$ cat src/rtl/exc_pkg.sv
// Shared definitions for the exception/return controller: state encoding,
// exception cause codes, default handler vector and counter width.
package exc_pkg;

  typedef enum logic [1:0] {
    RUN     = 2'b00,
    HANDLER = 2'b01,
    HALTED  = 2'b10,
    FAULT   = 2'b11
  } state_e;

  localparam logic [1:0] CAUSE_NONE    = 2'b00;
  localparam logic [1:0] CAUSE_ILLEGAL = 2'b01;
  localparam logic [1:0] CAUSE_NESTED  = 2'b10;
  localparam logic [1:0] CAUSE_BADRTI  = 2'b11;

  localparam logic [15:0] DEFAULT_HANDLER_ADDR = 16'h0002;
  localparam int          CNT_W                = 16;

  // HALTED and FAULT both stop the machine until reset.
  function automatic logic is_stopped(input state_e st);
    return (st == HALTED) || (st == FAULT);
  endfunction

endpackage

$ cat src/rtl/sat_cnt.sv
// Saturating up-counter with synchronous active-low clear; parks at all-ones.
module sat_cnt
  import exc_pkg::*;
#(
  parameter int W = CNT_W
) (
  input  logic         clk,
  input  logic         clr_n,
  input  logic         inc,
  output logic [W-1:0] count
);

  logic [W-1:0] count_q;
  logic [W-1:0] count_d;

  always_comb begin
    count_d = count_q;
    if (inc && (count_q != {W{1'b1}})) begin
      count_d = count_q + {{(W-1){1'b0}}, 1'b1};
    end
  end

  always_ff @(posedge clk) begin
    if (!clr_n) begin
      count_q <= '0;
    end else begin
      count_q <= count_d;
    end
  end

  assign count = count_q;

endmodule

$ cat src/rtl/exc_ctrl.sv
// Exception/return controller between decode and the fetch PC mux.
// Optional EXC_CNT_EN adds exc_count, a saturating count of accepted SIICs.
module exc_ctrl
  import exc_pkg::*;
#(
  parameter int                 ADDR_W       = 16,
  parameter logic [ADDR_W-1:0]  HANDLER_ADDR = DEFAULT_HANDLER_ADDR
) (
  input  logic              clk,
  input  logic              rst_n,
  input  logic              valid_in,
  input  logic              siic,
  input  logic              rti,
  input  logic              err,
  input  logic              halt_req,
  input  logic [ADDR_W-1:0] pc_next,
  output logic              redirect,
  output logic [ADDR_W-1:0] redirect_pc,
  output logic              flush,
  output logic              halt_out,
  output logic              in_handler,
  output logic [ADDR_W-1:0] epc,
  output logic [1:0]        exc_cause
`ifdef EXC_CNT_EN
  ,
  output logic [15:0]       exc_count
`endif
);

  state_e            state_q, state_d;
  logic [ADDR_W-1:0] epc_q, epc_d;
  logic [ADDR_W-1:0] rpc_q, rpc_d;
  logic [1:0]        cause_q, cause_d;
  logic              redirect_q, redirect_d;
  logic              halt_q, halt_d;
  logic              in_handler_q, in_handler_d;

  // Events are decoded in priority order err > halt_req > siic > rti.
  always_comb begin
    state_d    = state_q;
    epc_d      = epc_q;
    rpc_d      = rpc_q;
    cause_d    = cause_q;
    redirect_d = 1'b0;

    if (valid_in && !is_stopped(state_q)) begin
      if (err) begin
        state_d = FAULT;
        cause_d = CAUSE_ILLEGAL;
      end else if (halt_req) begin
        state_d = HALTED;
      end else if (siic) begin
        if (state_q == RUN) begin
          epc_d      = pc_next;
          rpc_d      = HANDLER_ADDR;
          redirect_d = 1'b1;
          state_d    = HANDLER;
        end else begin
          state_d = FAULT;
          cause_d = CAUSE_NESTED;
        end
      end else if (rti) begin
        if (state_q == HANDLER) begin
          rpc_d      = epc_q;
          redirect_d = 1'b1;
          state_d    = RUN;
        end else begin
          state_d = FAULT;
          cause_d = CAUSE_BADRTI;
        end
      end
    end

    halt_d       = is_stopped(state_d);
    in_handler_d = (state_d == HANDLER);
  end

  always_ff @(posedge clk) begin
    if (!rst_n) begin
      state_q      <= RUN;
      epc_q        <= '0;
      rpc_q        <= '0;
      cause_q      <= CAUSE_NONE;
      redirect_q   <= 1'b0;
      halt_q       <= 1'b0;
      in_handler_q <= 1'b0;
    end else begin
      state_q      <= state_d;
      epc_q        <= epc_d;
      rpc_q        <= rpc_d;
      cause_q      <= cause_d;
      redirect_q   <= redirect_d;
      halt_q       <= halt_d;
      in_handler_q <= in_handler_d;
    end
  end

  // Flush shares the redirect register so the two pulses can never skew.
  assign redirect    = redirect_q;
  assign flush       = redirect_q;
  assign redirect_pc = rpc_q;
  assign halt_out    = halt_q;
  assign in_handler  = in_handler_q;
  assign epc         = epc_q;
  assign exc_cause   = cause_q;

`ifdef EXC_CNT_EN
  logic siic_accept;
  assign siic_accept = redirect_d && (state_q == RUN);

  sat_cnt #(
    .W(16)
  ) u_sat_cnt (
    .clk  (clk),
    .clr_n(rst_n),
    .inc  (siic_accept),
    .count(exc_count)
  );
`endif

endmodule

$ cat config.mk
export PLATFORM = asap7
export DESIGN_NAME = exc_ctrl
export DESIGN_NICKNAME = d
export VERILOG_FILES = /design/src/rtl/exc_pkg.sv /design/src/rtl/sat_cnt.sv /design/src/rtl/exc_ctrl.sv
export SDC_FILE = /design/constraint.sdc
export NUM_CORES = 1
export LEC_CHECK = 0
export ABC_CLOCK_PERIOD_IN_PS = 520
export BUFFER_PORTS_ARGS = -buffer_cell BUFx2_ASAP7_75t_R
export CAP_MARGIN = 20
export CORE_ASPECT_RATIO = 1.75
export CORE_MARGIN = 1
export CORE_UTILIZATION = 40
export CORNER = WC
export DETAILED_ROUTE_END_ITERATION = 6
export MAX_ROUTING_LAYER = M5
export PLACE_DENSITY_LB_ADDON = 0.3
export SLEW_MARGIN = 10
export SYNTH_ARGS = -nofsm -noshare
export SYNTH_HDL_FRONTEND = slang
export SYNTH_SLANG_ARGS = --single-unit
$ cat constraint.sdc
# times in ps, capacitances in fF
create_clock -name clk -period 520 [get_ports clk]
set_input_delay 52 -clock clk [delete_from_list [all_inputs] [get_ports clk]]
set_output_delay 52 -clock clk [all_outputs]
set_load 2 [all_outputs]
Word level (Yosys, flattened, before mapping):

Index checks and enable logic that the tools add are counted.
W data, S select, Z words.

* bitwise gates (word level): 4
* reduce and logical (&&, ||, !) cells: 12
* multiply operators: 0
* equal/unequal tests: 10
* shift-type cells: 0
* divide/modulo/power cells: 0
* $lt $le $gt $ge: 0
* $add $sub $neg: 0
* multiplexer cells: 21

Operator list (count)
* $mux W16: 4
* $mux W2: 13
* $reduce_and A5 Y1: 2
* $eq A2 B2 Y1 const B: 4
* $ne A3 B3 Y1 const B: 2
* $reduce_and A6 Y1: 1
* $eq A2 B1 Y1 const B: 2
* $mux W1: 4
* $not A1 Y1: 4
* $reduce_bool A2 Y1: 2
* $reduce_or A4 Y1: 1
* $reduce_bool A3 Y1: 1
* $logic_not A2 Y1: 1
* $logic_or A1 B1 Y1: 2
* $ne A2 B1 Y1 const B: 1
* $ne A2 B2 Y1 const B: 1
* $logic_and A1 B1 Y1: 1
* $logic_not A1 Y1: 1

* latch bits: 0
* bits in writable memories: 0
* register bits after elaboration: 39
* memories kept: 0
* output and inout bits: 38
* ROM bits: 0
* logic and storage cells: 54

Depth between registers and ports, before layout:

* depth after elaboration: 9
* mapped depth: 7
* depth with buffers taken out: 5

Worst setup path after synthesis:

No wires, ideal clock.

* path kind: register -> register
* start point: reg halt_out (netlist name)
* end point: reg epc_q[10] (netlist: epc[10])
* setup slack: 100.8 ps
* path buffers: 2
* arrival time: 392.4 ps
* stages on the path, launching flop included: 8
* data required time: 493.2 ps
* cell sequence: DFFHQNx1 -> INVx4 -> OR4x1 -> OR3x2 -> BUFx6f -> NAND2x1 -> OA211x2 -> BUFx6f

RTL lines
* end signal: assignment: RTL line exc_ctrl.sv:89 `epc_q <= epc_d;`
* end: declaration: RTL line exc_ctrl.sv:31 `logic [ADDR_W-1:0] epc_q, epc_d;`

==> out/qor.yml <==
critical_path:
  worst_setup_path_start_kind: "register"
  timing.critical_path.fanout_max: 32
  r2r_cells: 5
  timing.critical_path.slowest_cell_delay_ps: 129
  timing_worst_setup_path_type: "register to register"
  timing.rr.end: "epc[4]"
  path_cells: "INVx4 > OR4x1 > OR3x2 > NAND2x1 > OA211x2"
  timing.reg2reg.setup_slack_ps: 67
  r2r-start: "halt_out"
  critPathSlowestCell: "OR3x2_ASAP7_75t_R"
  critical_path.endpoint_type: "register"
  worst-endpoint-arrival_ps: 510
  worst_ep_required_time_ps: 577
clocking:
  clock_path_buffers: 2
  worstSkewPairLatency_ps: 79
  clkTransAtPathRegs_ps: 54
  cts_post_setup_buffers_inserted: 0
  post_cts_resize_count: 0
  tritoncts_sink_count: 38
  clock-root-buffer: "BUFx2_ASAP7_75t_R"
  tritoncts_clock_tree: "done"
  cts_buffers: 5
  cts.htree.levels: 2
  cts.hold.buffers_added: 0
min_path:
  hold_end: "exc_cause[0]"
  holdPathStages: 3
  worst_hold_path_type: "input port to register"
  hp-start: "err"
die:
  placementRows: 38
  initial_core_util: 0.417
  design.die.area_um2: 101
  ios: 61
  die_x_um: 8.05
  core_region_area_um2: 61.5
  die_h_um: 12.6
sta:
  slew-limit-headroom: 0.309
  f_max_mhz: 2210
  fin_skew_ps: 8.40
  post-route-period-util: 0.870
  finalHoldViolations: 0
  grt_setup_unrepaired: "false"
  setup_viol: 0
  final_max_slew_viols: 0
  tns_ps: 0
  period_minus_slack_ps: 453
  timing_worst_slew_pin_value_ps: 221
power:
  total_leakage_power_nw: 371
  total_internal_power_mw: 0.0966
  worst_ir_drop_vdd_v: 0.00140
  combPwrFrac: 0.099
  clkPwrFrac: 0.340
  share_seq_of_total_power: 0.560
  switching_share: 0.235
  net_switching_power_figure_mw: 0.0299
  power_density_nw_per_um2: 4440
drt:
  viasPerCell: 5.33
  detailroute.wirelength.m4_um: 29
  detailroute.via_count: 1620
  route.detailed.drc: 0
  detail_route.wirelength_um: 454
  m3RoutedLength_um: 218
  post_drt_wl_per_cell_um: 1.49
  drt.antenna.violating_nets: 0
  detail_route.wirelength.m2_um: 165
  pre_repair_dr_iteration_count: 2
  dr.first_iter.drc_count: 15
place:
  place_congestion: 0.588
  number_of_port_buffers: 60
  dp_hpwl_um: 343
  post_dp_cell_area_um2: 27.7
cells_and_area:
  mostFrequentLayoutCell: "BUFx2_ASAP7_75t_R"
  multi_input_area_um2: 7.92
  post_route_cells_drive_above_1_share: 0.408
  finalNetCount: 250
  area_taken_by_flip_flops_and_latches_um2: 11.1
  final_cell_mix: "BUFx2_ASAP7_75t_R (67), INVx1_ASAP7_75t_R (43), DFFHQNx1_ASAP7_75t_R (38)"
  layout.cell_area.non_filler_um2: 28.5
  diodes: 0
  layout-area-overhead-vs-synth_pct: 11.4
  final.fill_count: 360
logic_synthesis:
  post-synth-top-area-cell: "DFFHQNx1_ASAP7_75t_R"
  yosys_register_bits: 38
  yosysSeqAreaShare: 0.433
  synth_area_leaders: "DFFHQNx1_ASAP7_75t_R (43%), BUFx6f_ASAP7_75t_R (10%), OA211x2_ASAP7_75t_R (8.2%)"
  synthDistinctLibCells: 21
  ys.warnings.count: 1
  synthCells: 201
  syn_avg_cell_area_um2: 0.127
  synth_top_cell_area_share: 0.433
  syn_area_um2: 25.6
  post_syn_nets: 224
job:
  max_cap_viol_count: 0
outcome:
  run_status: "finished, final reports clean"
global_routing:
  grt_start_max_net_pins: 36
  grt_first_pass_wirelength_um: 709
  all_layer_gr_usage: 0.0736
  globalRoute.totalOverflow: 0
  first_global_vias: 1588
## power by group through the flow
| stage | clock network [mW] | registers, mW | logic, mW |
|---|---|---|---|
| detailed placement | 0 | 0.0741 | 0.0126 |
| global route | 0.0464 | 0.0712 | 0.0133 |
| global placement | 0 | 0.0741 | 0.0126 |
| CTS | 0.0444 | 0.0711 | 0.0127 |
| finish | 0.0432 | 0.0711 | 0.0126 |
| floorplan | 0 | 0.0739 | 0.0102 |
## cell usage after synthesis
library cell	n
OAI21x1_ASAP7_75t_R	2
BUFx2_ASAP7_75t_R	23
DFFHQNx1_ASAP7_75t_R	38
OR4x1_ASAP7_75t_R	3
NOR2x1_ASAP7_75t_R	1
INVx1_ASAP7_75t_R	43
NAND2x1_ASAP7_75t_R	19
BUFx3_ASAP7_75t_R	1
BUFx12f_ASAP7_75t_R	1
AND3x1_ASAP7_75t_R	4
AOI21x1_ASAP7_75t_R	2
OR3x2_ASAP7_75t_R	1
AND2x2_ASAP7_75t_R	2
BUFx6f_ASAP7_75t_R	18
AO21x1_ASAP7_75t_R	2
AO32x1_ASAP7_75t_R	16
OA21x2_ASAP7_75t_R	1
OA211x2_ASAP7_75t_R	18
OR3x1_ASAP7_75t_R	4
INVx4_ASAP7_75t_R	1
AOI211x1_ASAP7_75t_R	1
## critical path, delay by kind of cell, from the launching register on
family          cells  cell delay [ps]
buf+inv             1               25
simple gates        3              231
compound gates      1               45
flops               1              123
## cell type report
type                       instances  share of cell area
sequential                        38               0.388
multi-input combinational         76               0.277
timing repair buffer              62               0.158
tap                               76              0.0776
inverter                          44              0.0689
clock buffer                       7              0.0271
clock inverter                     1             0.00255
## through the flow
step	hold WS (ps)	power (mW)	utilization	instances	worst slack, ps
after global routing	1.03	0.131	0.464	304	54.1
after detailed placement	99.7	0.0867	0.450	296	79.1
after floorplan	64.2	0.0841	-	201	101
final	6.99	0.127	0.464	304	67.4
after CTS	3.37	0.128	0.464	304	65.5
after global placement	98.9	0.0866	0.450	296	88.1
## how the worst max path moves through the flow
stage	slack [ps]	cells past startpoint	endpoint	from
after CTS	66	5	epc[3]	halt_out
final	67	5	epc[4]	halt_out
after global placement	88	5	epc[4]	halt_out
after global routing	54	5	epc[0]	halt_out
after detailed placement	79	5	epc[13]	halt_out
after floorplan	101	7	epc[10]	halt_out
## cells by family after synthesis
| logic type | after synthesis | synth area share |
|---|---|---|
| AO/OA/AOI/OAI | 42 | 0.191 |
| buffers and inverters | 87 | 0.258 |
| flip-flops | 38 | 0.433 |
| AND/OR/NAND/NOR | 34 | 0.118 |
## registers in the layout, indices dropped and copies added, names as in the netlist
register	cells
exc_cause	2
epc	16
in_handler	1
halt_out	1
state_q	1
flush	1
redirect_pc	16
## layer usage
metal  up-vias  global-route usage  part of all wire
M7           -                   -                 0
M6           0                   -                 0
M2         817               0.104              0.36
M1         675                   -                 -
M5           0              0.0385             0.088
M4          41              0.0225             0.064
M3          87               0.113              0.48
Note: power is estimated with default switching activity, not from simulation.
